This run uses the ASAP7 PDK with modified .lib files. The gates' delay, capacitance and power values were changed, so the results differ from those of the original ASAP7. The other PDK files (.lef, .gds, wire RC) are unchanged.

$ cat config.mk
export PLATFORM = asap7
export DESIGN_NAME = demux_rr_sequencer_flat
export DESIGN_NICKNAME = d
export VERILOG_FILES = /design/src/rtl/demux_rr_if.sv /design/src/rtl/demux_rr_sequencer.sv /design/src/flat_wrapper.sv
export SDC_FILE = /design/constraint.sdc
export NUM_CORES = 1
export LEC_CHECK = 0
export BC_NLDM_LIB_FILES = /design/modified/asap7sc7p5t_AO_RVT_FF_nldm_211120.lib /design/modified/asap7sc7p5t_INVBUF_RVT_FF_nldm_220122.lib /design/modified/asap7sc7p5t_OA_RVT_FF_nldm_211120.lib /design/modified/asap7sc7p5t_SIMPLE_RVT_FF_nldm_211120.lib /design/modified/asap7sc7p5t_SEQ_RVT_FF_nldm_220123.lib
export BUFFER_PORTS_ARGS = -buffer_cell BUFx2_ASAP7_75t_R
export CORE_ASPECT_RATIO = 1.25
export CORE_MARGIN = 2.5
export CORE_UTILIZATION = 55
export CORNER = BC
export CTS_BUF_LIST = BUFx4_ASAP7_75t_R BUFx8_ASAP7_75t_R BUFx16f_ASAP7_75t_R
export CTS_CLUSTER_DIAMETER = 8
export DETAILED_ROUTE_END_ITERATION = 16
export PLACE_DENSITY_LB_ADDON = 0.05
export SETUP_SLACK_MARGIN = 40.0
export SLEW_MARGIN = 20
export SYNTH_ARGS = -nofsm -noshare
export SYNTH_HDL_FRONTEND = slang
export SYNTH_SLANG_ARGS = --single-unit
$ cat constraint.sdc
# times in ps, capacitances in fF
create_clock -name clk -period 360 [get_ports clk]
set_input_delay 54 -clock clk [delete_from_list [all_inputs] [get_ports clk]]
set_output_delay 54 -clock clk [all_outputs]
set_load 10 [all_outputs]
$ cat src/rtl/demux_rr_if.sv
// Control/data bundle between the round-robin sequencer and its driver.
// Master drives requests and data; slave returns select and strobes.
interface demux_rr_if #(
  parameter int N_CH    = 8,
  parameter int DWELL_W = 8
);
  localparam int SW = $clog2(N_CH);

  logic               en;
  logic               flush;
  logic [N_CH-1:0]    req;
  logic [DWELL_W-1:0] dwell_len;
  logic               din;
  logic [SW-1:0]      sel;
  logic               demux_i;
  logic               active;
  logic               done;
  logic               wrap;

  modport master (
    output en, flush, req, dwell_len, din,
    input  sel, demux_i, active, done, wrap
  );

  modport slave (
    input  en, flush, req, dwell_len, din,
    output sel, demux_i, active, done, wrap
  );
endinterface

$ cat src/rtl/demux_rr_sequencer.sv
// Round-robin grant sequencer with programmable dwell in front of a 1:8
// demux; emits per-grant done and round-wrap strobes.
module demux_rr_sequencer #(
  parameter int N_CH    = 8,
  parameter int DWELL_W = 8
) (
  input logic        clk,
  input logic        rst_n,
  demux_rr_if.slave  bus
);
  localparam int SW = $clog2(N_CH);

  typedef enum logic {IDLE, DWELL} state_e;

  state_e             state_q, state_d;
  logic [SW-1:0]      sel_q, sel_d;
  logic [SW-1:0]      ptr_q, ptr_d;
  logic [SW-1:0]      prev_q, prev_d;
  logic [DWELL_W-1:0] cnt_q, cnt_d;
  logic               has_prev_q, has_prev_d;
  logic               wrap_q, wrap_d;

  logic [SW-1:0] pick;
  logic [SW-1:0] idx;
  logic          found;
  logic          last;
  logic          grant;

  // ptr already holds sel+1 from grant time, so it is the scan origin
  always_comb begin
    pick  = ptr_q;
    idx   = '0;
    found = 1'b0;
    for (int i = 0; i < N_CH; i++) begin
      idx = ptr_q + SW'(i);
      if (!found && bus.req[idx]) begin
        pick  = idx;
        found = 1'b1;
      end
    end
  end

  assign last  = (state_q == DWELL) && (cnt_q == DWELL_W'(1));
  assign grant = bus.en && found && ((state_q == IDLE) || last);

  always_comb begin
    state_d    = state_q;
    sel_d      = sel_q;
    ptr_d      = ptr_q;
    prev_d     = prev_q;
    cnt_d      = cnt_q;
    has_prev_d = has_prev_q;
    wrap_d     = 1'b0;
    if (bus.flush) begin
      state_d    = IDLE;
      cnt_d      = '0;
      has_prev_d = 1'b0;
    end else if (grant) begin
      state_d    = DWELL;
      sel_d      = pick;
      ptr_d      = pick + SW'(1);
      prev_d     = pick;
      has_prev_d = 1'b1;
      wrap_d     = has_prev_q && (pick <= prev_q);
      cnt_d      = (bus.dwell_len == '0) ? DWELL_W'(1)
                                         : bus.dwell_len;
    end else if (last) begin
      state_d = IDLE;
      cnt_d   = '0;
    end else if (state_q == DWELL) begin
      cnt_d = cnt_q - DWELL_W'(1);
    end
  end

  always_ff @(posedge clk or negedge rst_n) begin
    if (!rst_n) begin
      state_q    <= IDLE;
      sel_q      <= '0;
      ptr_q      <= '0;
      prev_q     <= '0;
      cnt_q      <= '0;
      has_prev_q <= 1'b0;
      wrap_q     <= 1'b0;
    end else begin
      state_q    <= state_d;
      sel_q      <= sel_d;
      ptr_q      <= ptr_d;
      prev_q     <= prev_d;
      cnt_q      <= cnt_d;
      has_prev_q <= has_prev_d;
      wrap_q     <= wrap_d;
    end
  end

  // an aborted grant never reports completion
  assign bus.sel     = sel_q;
  assign bus.active  = (state_q == DWELL);
  assign bus.done    = last && !bus.flush;
  assign bus.wrap    = wrap_q;
  assign bus.demux_i = bus.din && (state_q == DWELL);
endmodule

$ cat src/flat_wrapper.sv
// flat-port wrapper written by rule: the top's interface ports become plain ports
module demux_rr_sequencer_flat 
#(
  parameter int N_CH    = 8,
  parameter int DWELL_W = 8
)
  (clk, rst_n, bus_en, bus_flush, bus_req, bus_dwell_len, bus_din, bus_sel, bus_demux_i, bus_active, bus_done, bus_wrap);
  demux_rr_if #(.N_CH(N_CH), .DWELL_W(DWELL_W)) bus_i ();
  input logic clk;
  input logic rst_n;
  input wire logic [$bits(bus_i.en)-1:0] bus_en;
  input wire logic [$bits(bus_i.flush)-1:0] bus_flush;
  input wire logic [$bits(bus_i.req)-1:0] bus_req;
  input wire logic [$bits(bus_i.dwell_len)-1:0] bus_dwell_len;
  input wire logic [$bits(bus_i.din)-1:0] bus_din;
  output wire logic [$bits(bus_i.sel)-1:0] bus_sel;
  output wire logic [$bits(bus_i.demux_i)-1:0] bus_demux_i;
  output wire logic [$bits(bus_i.active)-1:0] bus_active;
  output wire logic [$bits(bus_i.done)-1:0] bus_done;
  output wire logic [$bits(bus_i.wrap)-1:0] bus_wrap;
  assign bus_i.en = bus_en;
  assign bus_i.flush = bus_flush;
  assign bus_i.req = bus_req;
  assign bus_i.dwell_len = bus_dwell_len;
  assign bus_i.din = bus_din;
  assign bus_sel = bus_i.sel;
  assign bus_demux_i = bus_i.demux_i;
  assign bus_active = bus_i.active;
  assign bus_done = bus_i.done;
  assign bus_wrap = bus_i.wrap;
  demux_rr_sequencer #(.N_CH(N_CH), .DWELL_W(DWELL_W)) u_core (.clk(clk), .rst_n(rst_n), .bus(bus_i));
endmodule
$ cat asap7_excerpts/config.mk
# From asap7/config.mk (excerpt)
# The design's config.mk overrides what is set with ?=.
export DONT_USE_CELLS          = *x1p*_ASAP7* *xp*_ASAP7*
export DONT_USE_CELLS          += SDF* ICG*
export IO_PLACER_H             ?= M4
export IO_PLACER_V             ?= M5
export MIN_ROUTING_LAYER       ?= M2
export MIN_CLK_ROUTING_LAYER   ?= M4
export MAX_ROUTING_LAYER       ?= M7
$ cat asap7_excerpts/tech.lef
# From asap7/lef/asap7_tech_1x_201209.lef (excerpt)
LAYER M2
  TYPE ROUTING ;
  DIRECTION HORIZONTAL ;
  WIDTH 0.018 ;
  PITCH 0.045 0.036 ;
END M2
LAYER M3
  TYPE ROUTING ;
  DIRECTION VERTICAL ;
  PITCH 0.036 ;
  WIDTH 0.018 ;
END M3
LAYER M4
  TYPE ROUTING ;
  DIRECTION HORIZONTAL ;
  PITCH 0.048 ;
  WIDTH 0.024 ;
END M4
LAYER M5
  TYPE ROUTING ;
  DIRECTION VERTICAL ;
  PITCH 0.048 ;
  WIDTH 0.024 ;
END M5
LAYER M6
  TYPE ROUTING ;
  DIRECTION HORIZONTAL ;
  PITCH 0.064 ;
  WIDTH 0.032 ;
END M6
LAYER M7
  TYPE ROUTING ;
  DIRECTION VERTICAL ;
  PITCH 0.064 ;
  WIDTH 0.032 ;
  TYPE ROUTING ;
  DIRECTION VERTICAL ;
END M7
# From asap7/lef/asap7sc7p5t_28_R_1x_220121a.lef (excerpt)
SITE asap7sc7p5t
  CLASS CORE ;
  SIZE 0.054 BY 0.270 ;
END asap7sc7p5t
$ cat asap7_excerpts/setRC.tcl
# From asap7/setRC.tcl (excerpt)
# Resistance in kohm and capacitance in fF, per um of wire. Final timing uses extracted values instead.
set_layer_rc -layer M2 -resistance 4.62311E-02 -capacitance 1.84542E-01
set_layer_rc -layer M3 -resistance 3.63251E-02 -capacitance 1.53955E-01
set_layer_rc -layer M4 -resistance 2.03083E-02 -capacitance 1.89434E-01
set_layer_rc -layer M5 -resistance 1.93005E-02 -capacitance 1.71593E-01
set_layer_rc -layer M6 -resistance 1.18619E-02 -capacitance 1.76146E-01
set_layer_rc -layer M7 -resistance 1.25311E-02 -capacitance 1.47030E-01
set_wire_rc -signal -resistance 3.23151E-02 -capacitance 1.73323E-01
set_wire_rc -clock -resistance 5.13971E-02 -capacitance 1.44549E-01
$ cat asap7_excerpts/modified/cells.lib
/* modified .lib (not the original values) */
/* An excerpt, not the whole library; the values are the modified ones that the flow read. It holds,
   for a selection of cell families, the type with the most total area after synthesis of run 1.
   Some cells of the worst setup path after layout of run 1 are included. Delay tables are given for
   some arcs of that path, cut to the rows and columns near its slews and loads. Where several
   tables fit an arc's edges, the slowest sets its delay; tables that set no delay on this path are
   left out. The other tables are samples, cut to their first index points. All files have the units
   and conditions of the first. Other cells, attributes and tables are omitted. */
/* /design/modified/asap7sc7p5t_AO_RVT_FF_nldm_211120.lib (modified) */
library (asap7sc7p5t_AO_RVT_FF_nldm_211120) {
  delay_model : table_lookup;
  capacitive_load_unit (1,ff);
  leakage_power_unit : "1pW";
  time_unit : "1ps";
  voltage_unit : "1V";
  nom_voltage : 0.77;
  lu_table_template (delay_template_7x7_x1) {
    variable_1 : input_net_transition;
    variable_2 : total_output_net_capacitance;
  }
  cell (AOI21x1_ASAP7_75t_R) {
    area : 0.11664;
    leakage_power () {
      value : 132.5;
    }
    pin (Y) {
      direction : output;
      function : "(!A1 * !B) + (!A2 * !B)";
      timing () {
        related_pin : "A1";
        timing_sense : negative_unate;
        timing_type : combinational;
        cell_rise (delay_template_7x7_x1) {
          index_1 ("5, 10, 20");
          index_2 ("0.36, 0.72, 1.44");
          values ( \
            "5.07292, 5.95371, 7.63194", \
            "5.8721, 6.85127, 8.55856", \
            "6.9655, 8.09298, 10.1059" \
          );
        }
      }
    }
    pin (A1) {
      direction : input;
      capacitance : 1.1654;
    }
    pin (A2) {
      direction : input;
      capacitance : 1.02438;
    }
    pin (B) {
      direction : input;
      capacitance : 1.16712;
    }
  }
}
/* /design/modified/asap7sc7p5t_INVBUF_RVT_FF_nldm_220122.lib (modified) */
library (asap7sc7p5t_INVBUF_RVT_FF_nldm_211120) {
  lu_table_template (delay_template_7x7_x1) {
    variable_1 : input_net_transition;
    variable_2 : total_output_net_capacitance;
  }
  cell (BUFx6f_ASAP7_75t_R) {
    area : 0.1458;
    leakage_power () {
      value : 500.986;
    }
    pin (Y) {
      direction : output;
      function : "A";
      timing () {
        related_pin : "A";
        timing_sense : positive_unate;
        timing_type : combinational;
        cell_fall (delay_template_7x7_x1) {
          index_1 ("20, 40");
          index_2 ("11.52, 23.04, 46.08");
          values ( \
            "17.0519, 21.0284, 28.6285", \
            "20.8493, 24.9116, 32.5383" \
          );
        }
      }
    }
    pin (A) {
      direction : input;
      capacitance : 1.86642;
    }
  }
  cell (INVx1_ASAP7_75t_R) {
    area : 0.04374;
    leakage_power () {
      value : 44.0319;
    }
    pin (Y) {
      direction : output;
      function : "!A";
      timing () {
        related_pin : "A";
        timing_sense : negative_unate;
        timing_type : combinational;
        cell_rise (delay_template_7x7_x1) {
          index_1 ("40, 80");
          index_2 ("1.44, 2.88, 5.76, 11.52");
          values ( \
            "9.84717, 13.722, 19.5895, 29.3636", \
            "13.3057, 18.471, 26.3701, 38.2038" \
          );
        }
      }
    }
    pin (A) {
      direction : input;
      capacitance : 0.888831;
    }
  }
}
/* /design/modified/asap7sc7p5t_OA_RVT_FF_nldm_211120.lib (modified) */
library (asap7sc7p5t_OA_RVT_FF_nldm_211120) {
  lu_table_template (delay_template_7x7_x1) {
    variable_1 : input_net_transition;
    variable_2 : total_output_net_capacitance;
  }
  power_lut_template (power_template_7x7_x1) {
    variable_1 : input_transition_time;
    variable_2 : total_output_net_capacitance;
  }
  cell (OA211x2_ASAP7_75t_R) {
    area : 0.11664;
    leakage_power () {
      value : 188.976;
    }
    pin (Y) {
      direction : output;
      function : "(A1 * B * C) + (A2 * B * C)";
      internal_power () {
        related_pin : "C";
        when : "(!A1 * A2 * B)";
        rise_power (power_template_7x7_x1) {
          index_1 ("5, 10");
          index_2 ("1.44, 2.88");
          values ( \
            "0.157216, 0.161326", \
            "0.155758, 0.159729" \
          );
        }
      }
    }
    pin (A1) {
      direction : input;
      capacitance : 0.595283;
    }
    pin (A2) {
      direction : input;
      capacitance : 0.627461;
    }
    pin (B) {
      direction : input;
      capacitance : 0.480719;
    }
    pin (C) {
      direction : input;
      capacitance : 0.491987;
    }
  }
  cell (OA21x2_ASAP7_75t_R) {
    area : 0.10206;
    pin (Y) {
      direction : output;
      function : "(A1 * B) + (A2 * B)";
      timing () {
        related_pin : "B";
        timing_sense : positive_unate;
        timing_type : combinational;
        when : "(A1 * !A2)";
        cell_rise (delay_template_7x7_x1) {
          index_1 ("10, 20");
          index_2 ("1.44, 2.88, 5.76");
          values ( \
            "14.3965, 16.5379, 20.2163", \
            "15.9025, 18.0409, 21.7222" \
          );
        }
      }
    }
    pin (A1) {
      direction : input;
      capacitance : 0.680193;
    }
    pin (A2) {
      direction : input;
      capacitance : 0.713339;
    }
    pin (B) {
      direction : input;
      capacitance : 0.699953;
    }
  }
}
/* /design/modified/asap7sc7p5t_SIMPLE_RVT_FF_nldm_211120.lib (modified) */
library (asap7sc7p5t_SIMPLE_RVT_FF_nldm_250407) {
  lu_table_template (delay_template_7x7) {
    variable_1 : input_net_transition;
    variable_2 : total_output_net_capacitance;
  }
  power_lut_template (power_template_7x7) {
    variable_1 : input_transition_time;
    variable_2 : total_output_net_capacitance;
  }
  cell (AND2x2_ASAP7_75t_R) {
    area : 0.08748;
    cell_leakage_power : 159.932;
    leakage_power () {
      value : 159.932;
    }
    pin (Y) {
      direction : output;
      function : "(A * B)";
      internal_power () {
        related_pin : "B";
        rise_power (power_template_7x7) {
          index_1 ("5, 10, 20");
          index_2 ("1.44, 2.88, 5.76");
          values ( \
            "0.502402, 0.519179, 0.535328", \
            "0.494806, 0.50947, 0.527252", \
            "0.485245, 0.494316, 0.513363" \
          );
        }
      }
    }
    pin (A) {
      direction : input;
      capacitance : 0.661667;
    }
    pin (B) {
      direction : input;
      capacitance : 0.675103;
    }
  }
  cell (AND3x1_ASAP7_75t_R) {
    area : 0.08748;
    pin (Y) {
      direction : output;
      function : "(A * B * C)";
      timing () {
        related_pin : "C";
        timing_sense : positive_unate;
        timing_type : combinational;
        cell_fall (delay_template_7x7) {
          index_1 ("10, 20");
          index_2 ("11.52, 23.04, 46.08");
          values ( \
            "28.6575, 48.3692, 87.7736", \
            "30.8392, 50.5501, 89.9159" \
          );
        }
      }
    }
    pin (A) {
      direction : input;
      capacitance : 0.764387;
    }
    pin (B) {
      direction : input;
      capacitance : 0.716563;
    }
    pin (C) {
      direction : input;
      capacitance : 0.755138;
    }
  }
  cell (NAND2x1_ASAP7_75t_R) {
    area : 0.08748;
    cell_leakage_power : 102.962;
    leakage_power () {
      value : 102.962;
    }
    pin (Y) {
      direction : output;
      function : "(!A) + (!B)";
      timing () {
        related_pin : "A";
        timing_sense : negative_unate;
        timing_type : combinational;
        cell_rise (delay_template_7x7) {
          index_1 ("40, 80, 160, 320");
          index_2 ("1.44, 2.88, 5.76");
          values ( \
            "22.3128, 28.3629, 38.1786", \
            "30.4006, 38.3691, 51.2046", \
            "42.5075, 52.9983, 69.7982", \
            "61.5703, 74.8617, 97.1796" \
          );
        }
      }
    }
    pin (A) {
      direction : input;
      capacitance : 1.10056;
    }
    pin (B) {
      direction : input;
      capacitance : 1.10216;
    }
  }
  cell (NOR3x1_ASAP7_75t_R) {
    area : 0.16038;
    cell_leakage_power : 61.5781;
    leakage_power () {
      value : 61.5781;
    }
    pin (Y) {
      direction : output;
      function : "(!A * !B * !C)";
      timing () {
        related_pin : "C";
        timing_sense : negative_unate;
        timing_type : combinational;
        cell_fall (delay_template_7x7) {
          index_1 ("10, 20, 40, 80");
          index_2 ("1.44, 2.88");
          values ( \
            "8.731, 11.1721", \
            "10.8372, 13.314", \
            "14.1368, 17.1981", \
            "18.6873, 22.6254" \
          );
        }
      }
    }
    pin (A) {
      direction : input;
      capacitance : 1.75098;
    }
    pin (B) {
      direction : input;
      capacitance : 1.70372;
    }
    pin (C) {
      direction : input;
      capacitance : 1.65578;
    }
  }
  cell (OR3x1_ASAP7_75t_R) {
    area : 0.08748;
    cell_leakage_power : 190.025;
    leakage_power () {
      value : 190.025;
    }
    pin (Y) {
      direction : output;
      function : "(A) + (B) + (C)";
    }
    pin (A) {
      direction : input;
      capacitance : 0.947858;
    }
    pin (B) {
      direction : input;
      capacitance : 0.889121;
    }
    pin (C) {
      direction : input;
      capacitance : 0.937089;
    }
  }
  cell (OR5x2_ASAP7_75t_R) {
    area : 0.13122;
    pin (Y) {
      direction : output;
      function : "(A) + (B) + (C) + (D) + (E)";
      timing () {
        related_pin : "B";
        timing_sense : positive_unate;
        timing_type : combinational;
        cell_fall (delay_template_7x7) {
          index_1 ("10, 20, 40");
          index_2 ("5.76, 11.52, 23.04");
          values ( \
            "30.2453, 36.4359, 46.8735", \
            "31.6316, 37.8168, 48.2632", \
            "34.5709, 40.7679, 51.2024" \
          );
        }
      }
    }
    pin (A) {
      direction : input;
      capacitance : 0.822531;
    }
    pin (B) {
      direction : input;
      capacitance : 0.757687;
    }
    pin (C) {
      direction : input;
      capacitance : 0.754803;
    }
    pin (D) {
      direction : input;
      capacitance : 0.754623;
    }
    pin (E) {
      direction : input;
      capacitance : 0.815484;
    }
  }
  cell (TIEHIx1_ASAP7_75t_R) {
    area : 0.04374;
    cell_leakage_power : 1.9805;
    leakage_power () {
      value : 1.9805;
    }
    pin (H) {
      direction : output;
      function : "1";
    }
  }
  cell (XOR2x2_ASAP7_75t_R) {
    area : 0.16038;
    cell_leakage_power : 208.19;
    leakage_power () {
      value : 208.19;
    }
    pin (Y) {
      direction : output;
      function : "(A * !B) + (!A * B)";
      timing () {
        related_pin : "A";
        timing_sense : non_unate;
        timing_type : combinational;
        cell_rise (delay_template_7x7) {
          index_1 ("5, 10");
          index_2 ("1.44, 2.88");
          values ( \
            "24.175, 26.8806", \
            "25.7107, 28.4206" \
          );
        }
      }
    }
    pin (A) {
      direction : input;
      capacitance : 1.35432;
    }
    pin (B) {
      direction : input;
      capacitance : 1.47117;
    }
  }
}
/* /design/modified/asap7sc7p5t_SEQ_RVT_FF_nldm_220123.lib (modified) */
library (asap7sc7p5t_SEQ_RVT_FF_nldm_220123) {
  lu_table_template (delay_template_7x7) {
    variable_1 : input_net_transition;
    variable_2 : total_output_net_capacitance;
  }
  power_lut_template (passive_power_template_7x1) {
    variable_1 : input_transition_time;
  }
  cell (DFFASRHQNx1_ASAP7_75t_R) {
    area : 0.37908;
    leakage_power () {
      value : 474.771;
    }
    pin (QN) {
      direction : output;
      function : "IQN";
      timing () {
        related_pin : "CLK";
        timing_sense : non_unate;
        timing_type : rising_edge;
        cell_fall (delay_template_7x7) {
          index_1 ("10, 20, 40");
          index_2 ("1.44, 2.88, 5.76");
          values ( \
            "41.5581, 47.8116, 57.3457", \
            "44.3262, 50.5881, 60.1227", \
            "48.4315, 54.6843, 64.2266" \
          );
        }
      }
    }
    pin (CLK) {
      direction : input;
      capacitance : 0.513215;
      internal_power () {
        when : "(!D * !RESETN * !SETN * !QN)";
        rise_power (passive_power_template_7x1) {
          index_1 ("5, 10");
          values ( \
            "0.17394, 0.171423" \
          );
        }
      }
    }
    pin (D) {
      direction : input;
      capacitance : 0.635898;
    }
    pin (RESETN) {
      direction : input;
      capacitance : 0.818967;
    }
    pin (SETN) {
      direction : input;
      capacitance : 1.18775;
    }
    ff (IQN,IQNN) {
      clear : "!SETN";
      clocked_on : "CLK";
      next_state : "!D";
      preset : "!RESETN";
    }
  }
}
Results with the modified .lib:
## Word level (Yosys, flattened, before mapping)

Cells that the tools add are included.

| storage, ports and cells | value |
|---|---|
| input port bits | 21 |
| output and inout bits | 7 |
| register bits | 17 |

| cells by class | value |
|---|---|
| $add $sub $neg | 9 |
| bitwise gates (word level) | 2 |
| reductions and logical operators | 27 |
| muxes and demuxes | 43 |
| order comparisons | 9 |
| equal/unequal tests | 1 |

Operators by type and width:

| operator | number |
|---|---|
| 8-bit 2-to-1 mux | 5 |
| 3-bit by 4-bit less-than comparator with 1-bit output, second input constant | 8 |
| 1-bit binary-select mux with 3-bit select | 8 |
| 1-bit 2-to-1 mux | 23 |
| 3-bit 2-to-1 mux | 7 |
| 1-bit logical AND | 13 |
| 3-bit adder, second input constant | 4 |
| 8-bit by 1-bit equality test with 1-bit output, second input constant | 1 |
| 1-bit logical NOT | 8 |
| 8-bit logical NOT | 1 |
| 8-bit by 1-bit subtractor with 8-bit output, second input constant | 1 |
| 3-bit by 1-bit adder with 3-bit output, second input constant | 2 |
| 3-bit by 2-bit adder with 3-bit output, second input constant | 2 |
| 4-bit nonzero test | 1 |
| 3-bit <= comparator | 1 |
| 3-bit nonzero test | 1 |
| 1-bit NOT | 2 |
| 2-bit AND reduction | 1 |
| 2-bit nonzero test | 1 |
| 1-bit logical OR | 1 |

## Logic depth before layout (Yosys ltp)

Gate-level depths: netlist of run 1.

| depth | value |
|---|---|
| word-level depth | 28 |
| depth in mapped cells | 12 |

## Worst setup path before layout of run 1

Ideal clock, no wire load.

| timing | value |
|---|---|
| path kind | reg-to-reg |
| start point | reg u_core.ptr_q[1] |
| end point | reg u_core.ptr_q[1] |
| buffers on the path | 1 |
| path slack | 99.0 ps |
| required time | 344.9 ps |
| stages on the path, launching flop included | 11 |
| arrival time | 245.9 ps |
| clock period less this slack | 261.0 ps |
| library setup time | 15.1 ps |
| cells stage by stage | DFFASRHQNx1 BUFx6f AND2x4 XNOR2x1 NAND3x1 AND4x2 AND5x1 OR4x1 AND2x2 AO21x2 XNOR2x1 |

| on the way | value |
|---|---|
| word-level cells in the longest chain between the ends | 27 |
| elaborated cells between the ends (all ways) | 56 |
| classes of those cells | 8 x add/sub; 31 x mux; 17 x reduce/logical |

RTL lines:

| what | line | text |
|---|---|---|
| start, declared | demux_rr_sequencer.sv:17 | `logic [SW-1:0] ptr_q, ptr_d;` |
| start signal, assigned | demux_rr_sequencer.sv:87 | `ptr_q <= ptr_d;` |
| parallel branches: the longest is 27 deep, another holds 3-bit by 1-bit adder with 3-bit output | n/a |  |

Parallel ways; which one is timed is not known. The select of a mux whose other input is x is not followed.
A chain may end at the register's enable or synchronous reset.

## Worst setup path after layout of run 1

| timing | value |
|---|---|
| start point | reg u_core.ptr_q[1] |
| end point | reg u_core.cnt_q[1] |

| on the way | value |
|---|---|
| word-level cells in the longest chain between the ends | 28 |
| elaborated cells between the ends (all ways) | 50 |
| classes of those cells | 7 x add/sub; 26 x mux; 17 x reduce/logical |

RTL lines:

| what | line | text |
|---|---|---|
| parallel branches: the longest is 23 deep, another holds 3-bit by 1-bit adder with 3-bit output | n/a |  |
| 1-bit 2-to-1 mux (*) | demux_rr_sequencer.sv:36 | `if (!found && bus.req[idx]) begin` |
| 1-bit logical AND (*) (2 in a row) | demux_rr_sequencer.sv:44 | `assign grant = bus.en && found && ((state_q == IDLE) \|\| last);` |
| 8-bit 2-to-1 mux | demux_rr_sequencer.sv:58 | `end else if (grant) begin` |
| 8-bit 2-to-1 mux | demux_rr_sequencer.sv:54 | `if (bus.flush) begin` |
| end signal, assigned | demux_rr_sequencer.sv:89 | `cnt_q <= cnt_d;` |
| end, declared | demux_rr_sequencer.sv:19 | `logic [DWELL_W-1:0] cnt_q, cnt_d;` |

Mark *: on every way between the ends. The select of a mux whose other input is x is not followed.

## The excerpt's cells in the synthesized netlist of run 1

Instances and area:

| library cell | number | area (sq um) |
|---|---|---|
| DFFASRHQNx1 | 17 | 6.444 |
| OA211x2 | 21 | 2.449 |
| AND2x2 | 21 | 1.837 |
| NAND2x1 | 20 | 1.750 |
| NOR3x1 | 10 | 1.604 |
| OR3x1 | 15 | 1.312 |
| OA21x2 | 12 | 1.225 |
| AOI21x1 | 10 | 1.166 |
| AND3x1 | 12 | 1.050 |
| INVx1 | 19 | 0.831 |
| XOR2x2 | 5 | 0.802 |
| BUFx6f | 4 | 0.583 |
| OR5x2 | 1 | 0.131 |
| TIEHIx1 | 1 | 0.044 |
| other types (28) | 112 | 13.545 |
| total | 280 | 34.773 |

## Cell delays on the worst setup path of the routed design of run 1

With extracted wires. A load is pins plus wire; the timer also models wire resistance, so a delay can differ from the table's value at that load.

| start of the path | value |
|---|---|
| path kind | reg-to-reg |
| clock arrival at the launching flip-flop | 31.8 ps |

Arc by arc:

| library cell | pins | edge in and out | wire delay to the input (ps) | slew at the input (ps) | load capacitance (fF) | arc delay (ps) |
|---|---|---|---|---|---|---|
| DFFASRHQNx1 | CLK -> QN | rise -> fall | 0.0 | 13.0 | 1.95 | 44.5 |
| BUFx6f | A -> Y | fall -> fall | 0.2 | 22.1 | 41.85 | 17.0 |
| NAND2x1 | A -> Y | fall -> rise | 25.2 | 83.0 | 1.92 | 33.5 |
| OA211x2 | B -> Y | rise -> rise | 0.2 | 36.4 | 7.62 | 29.4 |
| NOR3x1 | C -> Y | rise -> fall | 2.0 | 27.1 | 1.60 | 12.3 |
| OR4x1 | C -> Y | fall -> fall | 0.1 | 14.9 | 4.66 | 25.8 |
| OR5x2 | B -> Y | fall -> fall | 0.8 | 21.3 | 6.49 | 32.1 |
| AND3x1 | C -> Y | fall -> fall | 1.0 | 19.7 | 12.34 | 30.9 |
| INVx1 | A -> Y | fall -> rise | 1.4 | 50.3 | 3.09 | 15.3 |
| OA21x2 | B -> Y | rise -> rise | 0.2 | 19.4 | 0.86 | 14.9 |
| OA21x2 | A2 -> Y | rise -> rise | 0.1 | 5.9 | 0.76 | 12.0 |

| at the end point | value |
|---|---|
| arrival time | 330.9 ps |
| required time | 378.5 ps |
| path slack | 47.6 ps |

Results with the modified .lib:
==> out/qor.json, run 1 <==
{
  "outcome": "completed",
  "route.final.wire_length_um": 767,
  "detail-route-antenna-nets": 0,
  "cts_inserted_buffers": 3,
  "synthDominantAreaCellType": "DFFASRHQNx1_ASAP7_75t_R",
  "postCtsResizedCells": 0,
  "critical-path-slowest-cell": "DFFASRHQNx1_ASAP7_75t_R",
  "grt_first_pass_wirelength_mm": 1.18,
  "setup_repair_after_global_routing_missed_its_margin": "no",
  "power.leakage_nw": 40.5,
  "syn-instance-count": 280,
  "synth_top_cells_by_area": "DFFASRHQNx1_ASAP7_75t_R 19%, OA211x2_ASAP7_75t_R 7.0%, AND2x2_ASAP7_75t_R 5.3%",
  "design.core.area_um2": 60.7,
  "clock_tree.root_cell": "BUFx4_ASAP7_75t_R",
  "layout.filler_cells": 338,
  "setup_violations": 0,
  "clock.fmax_mhz": 3200,
  "hp-class": "in -> async",
  "post_route_cells_drive_above_1_share": 0.368,
  "irDropWorstVdd_mv": 6.42,
  "power_per_cell_area_nw_per_um2": 30400,
  "die_w_um": 12.1,
  "tightestPinTransition_ps": 89.8,
  "worstSetupPathType": "reg -> reg",
  "design.portCount": 28,
  "gpl.final_weighted_congestion": 0.591,
  "postSynthAreaPerCell_um2": 0.124,
  "wl_per_cell_um": 2.02,
  "largest_net_degree_at_the_start_of_global_routing": 41,
  "yosys_most_used_dff": "DFFASRHQNx1_ASAP7_75t_R",
  "fin_setup_tns_ps": 0,
  "start_util": 0.573,
  "routed-via-count": 2813,
  "chain_of_cells_forming_the_critical_path": "BUFx6f -> NAND2x1 -> OA211x2 -> NOR3x1 -> OR4x1 -> OR5x2 -> AND3x1 -> INVx1 -> OA21x2 -> OA21x2",
  "antennaDiodeCount": 0,
  "post-route-period-util": 0.868,
  "cts_tree": "done",
  "worst-path-max-fanout": 40,
  "cts_htree_levels": 1,
  "worstReg2RegEnd": "u_core.cnt_q[1]",
  "cts.path.max_buffers": 2,
  "row_count": 32,
  "worstSkewPairLatency_ps": 32,
  "via_count_of_the_first_global_routing_pass": 2472,
  "numPortBuffers": 27,
  "syn_area_um2": 34.8,
  "final_net_count": 337,
  "global_route.overflow_total": 0,
  "max_slew_margin": 0.719,
  "ff2ff_path_depth": 10,
  "die_area_um2": 168,
  "post-synth-top-area-fraction": 0.185,
  "crit_top_cell": "OA21x2_ASAP7_75t_R",
  "yosys.cell_types.count": 42,
  "number_of_setup_buffers_added_after_cts": 0,
  "max_stage_delay_ps": 45,
  "dpl.hpwl_um": 638,
  "setup_slack_ps": 47.6,
  "clock_skew_ps": 1.82,
  "worst_setup_path_end_kind": "flop",
  "post-route-drc-count": 0,
  "synth-async-reset-ratio": 1.00,
  "reg2reg_slack_ps": 48,
  "drtPass1Iterations": 2,
  "via_per_inst": 7.42,
  "timing.critical_path.from_type": "flop",
  "ctsHoldBuffers": 0,
  "globalRouteTotalUtil": 0.0527,
  "numClockSinks": 17,
  "min_period_ps": 312,
  "ys.warnings.count": 1,
  "drt_iter0_drc": 90,
  "worst_setup_hold_path_clk_slew_ps": 13,
  "area_growth_syn_to_layout_pct": 10.9,
  "die-height_um": 13.9,
  "final-max-slew-violation-count": 0,
  "drv_cap": 0,
  "finalHoldWorstSlack_ps": 23.1,
  "critPathArrivalTime_ps": 331,
  "pre_cts_setup_slack_ps": 61.4,
  "hold_viol": 0,
  "worst_r2r_startpoint": "u_core.ptr_q[1]",
  "synth.yosys.seq_area_share": 0.185,
  "ys_ff_latch": 17,
  "timing.critical_path.required_ps": 379
}
-- how the worst max path moves through the flow --
stage | to | depth (start not counted) | startpoint
final | u_core.cnt_q[1] | 10 | u_core.ptr_q[1]
after global routing | u_core.cnt_q[1] | 10 | u_core.ptr_q[1]
after CTS | u_core.cnt_q[1] | 9 | u_core.ptr_q[2]
after detailed placement | u_core.cnt_q[1] | 9 | u_core.ptr_q[2]
after global placement | u_core.cnt_q[1] | 9 | u_core.ptr_q[2]
after floorplan | u_core.ptr_q[1] | 10 | u_core.ptr_q[1]
-- state kept, by name (all words and copies together) (netlist names) --
register / count
u_core.has_prev_q: 1
u_core.cnt_q: 8
u_core.bus.wrap: 1
u_core.bus.active: 1
u_core.ptr_q: 3
u_core.bus.sel: 3
-- power by group --
part           internal, mW  switching [mW]  total [mW]  leakage, nW
logic                 0.365           0.691        1.06         35.2
clock network        0.0218          0.0241      0.0459        0.584
registers            0.0461          0.0264      0.0725         4.72
total                 0.433           0.741        1.17         40.5
-- area by class of cell --
class | count | area, um^2 | area share
tap | 64 | 1.87 | 0.0484
timing repair buffer | 29 | 2.20 | 0.0571
multi-input combinational | 228 | 26.0 | 0.674
sequential | 17 | 6.44 | 0.167
clock buffer | 4 | 0.408 | 0.0106
inverter | 20 | 0.889 | 0.0231
tie | 17 | 0.744 | 0.0193
-- stage by stage --
step / std cells / power (mW) / utilization / area [um^2]
3_3_place_gp: 375 / 1.12 / 0.629 / 38.2
4_1_cts: 379 / 1.17 / 0.636 / 38.6
5_1_grt: 379 / 1.21 / 0.636 / 38.6
2_1_floorplan: 296 / 1.05 / - / 35.5
3_5_place_dp: 375 / 1.12 / 0.629 / 38.2
6_report: 379 / 1.17 / 0.636 / 38.6
-- cell usage after synthesis, types with 6 or more instances --
library cell / instances
OR3x1_ASAP7_75t_R: 15
AND2x2_ASAP7_75t_R: 21
AND4x1_ASAP7_75t_R: 11
INVx1_ASAP7_75t_R: 19
OA211x2_ASAP7_75t_R: 21
AO21x1_ASAP7_75t_R: 13
NAND2x1_ASAP7_75t_R: 20
NOR3x1_ASAP7_75t_R: 10
AOI211x1_ASAP7_75t_R: 6
OR4x1_ASAP7_75t_R: 7
OR5x1_ASAP7_75t_R: 7
DFFASRHQNx1_ASAP7_75t_R: 17
NOR2x1_ASAP7_75t_R: 9
AOI21x1_ASAP7_75t_R: 10
AND3x1_ASAP7_75t_R: 12
OA21x2_ASAP7_75t_R: 12
-- cell families (layout without fill, tap and decap cells) --
| group | count (synthesis) | count (layout) | share of synthesized area |
|---|---|---|---|
| buffers and inverters | 34 | 53 | 0.0654 |
| other | 1 | 17 | 0.00126 |
| AND/OR/NAND/NOR | 133 | 133 | 0.390 |
| AO/OA/AOI/OAI | 84 | 84 | 0.306 |
| XOR/XNOR | 11 | 11 | 0.0524 |
| flip-flops | 17 | 17 | 0.185 |
-- layout by cell type (no fill, tap or decap), types with 11 or more instances in the layout --
| cell type | instances |
|---|---|
| OR3x1_ASAP7_75t_R | 15 |
| TIEHIx1_ASAP7_75t_R | 17 |
| BUFx2_ASAP7_75t_R | 27 |
| DFFASRHQNx1_ASAP7_75t_R | 17 |
| AND2x2_ASAP7_75t_R | 21 |
| AND4x1_ASAP7_75t_R | 11 |
| AO21x1_ASAP7_75t_R | 13 |
| NAND2x1_ASAP7_75t_R | 20 |
| INVx1_ASAP7_75t_R | 19 |
| OA21x2_ASAP7_75t_R | 12 |
| OA211x2_ASAP7_75t_R | 21 |
| AND3x1_ASAP7_75t_R | 12 |
-- metal layers --
| layer | wire, um | vias to the layer above | GRT usage |
|---|---|---|---|
| M7 | 0 | - | 0 |
| M6 | 0 | 0 | 0 |
| M5 | 20 | 0 | 0.0136 |
| M4 | 50 | 20 | 0.00960 |
| M3 | 410 | 125 | 0.121 |
| M2 | 286 | 1560 | 0.106 |
| M1 | - | 1108 | - |
-- critical path: cells and delay by family (launching register included) --
kind	cells	cell delay, ps
and+or+nand+nor	5	135
DFF	1	45
buffers and inverters	2	32
AOI/OAI and AO/OA	3	56
No activity file was read; power rests on OpenSTA's default activity.
==> run 2, diff against run 1 <==
--- a/config.mk
+++ b/config.mk
@@ -6,7 +6,6 @@
 export NUM_CORES = 1
 export LEC_CHECK = 0
 export BC_NLDM_LIB_FILES = /design/modified/asap7sc7p5t_AO_RVT_FF_nldm_211120.lib /design/modified/asap7sc7p5t_INVBUF_RVT_FF_nldm_220122.lib /design/modified/asap7sc7p5t_OA_RVT_FF_nldm_211120.lib /design/modified/asap7sc7p5t_SIMPLE_RVT_FF_nldm_211120.lib /design/modified/asap7sc7p5t_SEQ_RVT_FF_nldm_220123.lib
-export BUFFER_PORTS_ARGS = -buffer_cell BUFx2_ASAP7_75t_R
 export CORE_ASPECT_RATIO = 1.25
 export CORE_MARGIN = 2.5
 export CORE_UTILIZATION = 55
@@ -14,6 +13,7 @@
 export CTS_BUF_LIST = BUFx4_ASAP7_75t_R BUFx8_ASAP7_75t_R BUFx16f_ASAP7_75t_R
 export CTS_CLUSTER_DIAMETER = 8
 export DETAILED_ROUTE_END_ITERATION = 16
+export DONT_BUFFER_PORTS = 1
 export PLACE_DENSITY_LB_ADDON = 0.05
 export SETUP_SLACK_MARGIN = 40.0
 export SLEW_MARGIN = 20
Results with the modified .lib:
==> run 2 against run 1 <==
  * Worst setup slack better by 8.1 ps
  * First-iteration DRC count up 2.2%
  * Non-clock buffer count down 27
  * Count of clock-buffer cells in the layout unchanged
  * Maximum frequency up 2.7%
  * Final cell count down 7.1%
  * Via count down 3.7%
==> out/qor.json, run 2 (synthesis results as in run 1) <==
{
  "gpl.final_weighted_congestion": {"value": 0.554, "change": "was 0.591"},
  "worstReg2RegEnd": {"value": "u_core.cnt_q[1]", "change": "unchanged"},
  "die_area": {"value": 168, "unit": "um^2", "change": "unchanged"},
  "max_slew_margin": {"value": 0.715, "change": "was 0.719"},
  "cts_inserted_buffers": {"value": 3, "change": "unchanged"},
  "ctsHoldBuffers": {"value": 0, "change": "unchanged"},
  "clock_skew": {"value": 2.14, "unit": "ps", "change": "was 1.82 ps"},
  "timing.critical_path.from_type": {"value": "flop", "change": "unchanged"},
  "worstSetupPathType": {"value": "reg -> reg", "change": "unchanged"},
  "via_per_inst": {"value": 7.69, "change": "was 7.42"},
  "worst-path-max-fanout": {"value": 12, "change": "was 40"},
  "reg2reg_slack": {"value": 56, "unit": "ps", "change": "was 48 ps"},
  "timing.critical_path.required": {"value": 378, "unit": "ps", "change": "was 379 ps"},
  "postCtsResizedCells": {"value": 0, "change": "unchanged"},
  "start_util": {"value": 0.573, "change": "unchanged"},
  "globalRouteTotalUtil": {"value": 0.0536, "change": "was 0.0527"},
  "numPortBuffers": {"value": 0, "change": "was 27"},
  "route.layer.m2.wl": {"value": 249, "unit": "um", "change": "was 286 um"},
  "cts_tree": {"value": "done", "change": "unchanged"},
  "design.portCount": {"value": 28, "change": "unchanged"},
  "ff2ff_path_depth": {"value": 9, "change": "was 10"},
  "largest_register_by_flop_count": {"value": "u_core.cnt_q", "change": "unchanged"},
  "hold_viol": {"value": 0, "change": "unchanged"},
  "post_route_cells_drive_above_1_share": {"value": 0.309, "change": "was 0.368"},
  "global_route.overflow_total": {"value": 0, "change": "unchanged"},
  "m3RoutedLength": {"value": 428, "unit": "um", "change": "was 410 um"},
  "dpl.hpwl": {"value": 644, "unit": "um", "change": "was 638 um"},
  "worst_setup_hold_path_clk_slew": {"value": 13, "unit": "ps", "change": "about the same"},
  "worstSetupStartpoint": {"value": "u_core.ptr_q[2]", "change": "was u_core.ptr_q[1]"},
  "numClockSinks": {"value": 17, "change": "unchanged"},
  "die_w": {"value": 12.1, "unit": "um", "change": "unchanged"},
  "final_net_count": {"value": 310, "change": "was 337"},
  "route.final.wire_length": {"value": 774, "unit": "um", "change": "was 767 um"},
  "outcome": {"value": "completed", "change": "unchanged"},
  "cts.path.max_buffers": {"value": 2, "change": "unchanged"},
  "min_period": {"value": 304, "unit": "ps", "change": "was 312 ps"},
  "highest_count_cells_in_the_layout_ignoring_fill_and_taps": {"value": "21 x AND2x2_ASAP7_75t_R, 21 x OA211x2_ASAP7_75t_R, 20 x NAND2x1_ASAP7_75t_R", "change": "was 27 x BUFx2_ASAP7_75t_R, 21 x AND2x2_ASAP7_75t_R, 21 x OA211x2_ASAP7_75t_R"},
  "drv_cap": {"value": 0, "change": "unchanged"},
  "clock.fmax": {"value": 3290, "unit": "MHz", "change": "was 3200 MHz"},
  "grt_first_pass_wirelength": {"value": 1.20, "unit": "mm", "change": "was 1.18 mm"},
  "number_of_setup_buffers_added_after_cts": {"value": 0, "change": "unchanged"},
  "die-height": {"value": 13.9, "unit": "um", "change": "unchanged"},
  "drt_iter0_drc": {"value": 92, "change": "was 90"},
  "row_count": {"value": 32, "change": "unchanged"},
  "worst_setup_path_end_kind": {"value": "flop", "change": "unchanged"},
  "fin_setup_tns": {"value": 0, "unit": "ps", "change": "unchanged"},
  "setup_violations": {"value": 0, "change": "unchanged"},
  "design.core.area": {"value": 60.7, "unit": "um^2", "change": "unchanged"},
  "final-max-slew-violation-count": {"value": 0, "change": "unchanged"},
  "area_growth_syn_to_layout": {"value": 5.24, "unit": "%", "change": "was 10.9%"},
  "routed-via-count": {"value": 2708, "change": "was 2813"},
  "wl_per_cell": {"value": 2.20, "unit": "um", "change": "was 2.02 um"},
  "max_reg_flops": {"value": 8, "change": "unchanged"},
  "worst_r2r_startpoint": {"value": "u_core.ptr_q[2]", "change": "was u_core.ptr_q[1]"},
  "setup_repair_after_global_routing_missed_its_margin": {"value": "no", "change": "unchanged"},
  "hp-class": {"value": "in -> async", "change": "unchanged"},
  "tightestPinTransition": {"value": 91.1, "unit": "ps", "change": "was 89.8 ps"},
  "critPathArrivalTime": {"value": 322, "unit": "ps", "change": "was 331 ps"},
  "post-route-period-util": {"value": 0.845, "change": "was 0.868"},
  "clock_tree.root_cell": {"value": "BUFx4_ASAP7_75t_R", "change": "unchanged"},
  "wire_length_on_m4": {"value": 71, "unit": "um", "change": "was 50 um"},
  "detail-route-antenna-nets": {"value": 0, "change": "unchanged"},
  "drtPass1Iterations": {"value": 4, "change": "was 2"},
  "cts_htree_levels": {"value": 1, "change": "unchanged"},
  "largest_net_degree_at_the_start_of_global_routing": {"value": 41, "change": "unchanged"},
  "via_count_of_the_first_global_routing_pass": {"value": 2437, "change": "was 2472"},
  "antennaDiodeCount": {"value": 0, "change": "unchanged"},
  "worstSkewPairLatency": {"value": 32, "unit": "ps", "change": "about the same"},
  "post-route-drc-count": {"value": 0, "change": "unchanged"}
}
run 2: worst max path at each step:
stage | depth (start not counted) | end
floorplan | 10 | u_core.ptr_q[1]
detailed placement | 9 | u_core.cnt_q[1]
finish | 9 | u_core.cnt_q[1]
global route | 9 | u_core.cnt_q[1]
global placement | 9 | u_core.cnt_q[1]
CTS | 9 | u_core.cnt_q[1]
run 2: cell type report:
cell class	count	area (um^2)
Timing Repair Buffer	2	0.233
Tie cell	17	0.744
Tap cell	64	1.87
Multi-Input combinational cell	228	26.0
Clock buffer	4	0.408
Fill cell	348	24.1
Inverter	20	0.889
Sequential cell	17	6.44
run 2: worst max-delay path, cell delays in order (launching register included):
cell	delay [ps]
DFFASRHQNx1_ASAP7_75t_R	77
INVx1_ASAP7_75t_R	27
XNOR2x1_ASAP7_75t_R	31
AND3x2_ASAP7_75t_R	16
OR4x2_ASAP7_75t_R	27
OR5x2_ASAP7_75t_R	33
AND3x1_ASAP7_75t_R	30
INVx1_ASAP7_75t_R	15
OA21x2_ASAP7_75t_R	15
OA21x2_ASAP7_75t_R	12
run 2: through the flow:
stage / hold WS, ps / setup slack, ps / cells / utilization / instance area [um^2]
after floorplan: 36.9 / 99.0 / 296 / - / 35.5
after global placement: 37.9 / 64.0 / 348 / 0.597 / 36.2
final: 3.45 / 55.8 / 352 / 0.603 / 36.6
after detailed placement: 37.9 / 61.8 / 348 / 0.597 / 36.2
after CTS: 3.19 / 58.3 / 352 / 0.603 / 36.6
after global routing: 2.36 / 48.7 / 352 / 0.603 / 36.6
run 2: routing by layer:
metal / up-vias / part of all wire / track usage
M7: - / 0.0013 / 0
M6: 2 / 0 / 0
M5: 2 / 0.028 / 0.0165
M4: 21 / 0.092 / 0.0152
M3: 133 / 0.55 / 0.126
M2: 1497 / 0.32 / 0.0979
M1: 1053 / - / -
Power of run 2 is left out: the tool's default activity adds up to more than one toggle a clock period on the data nets, which glitch-free logic cannot reach.
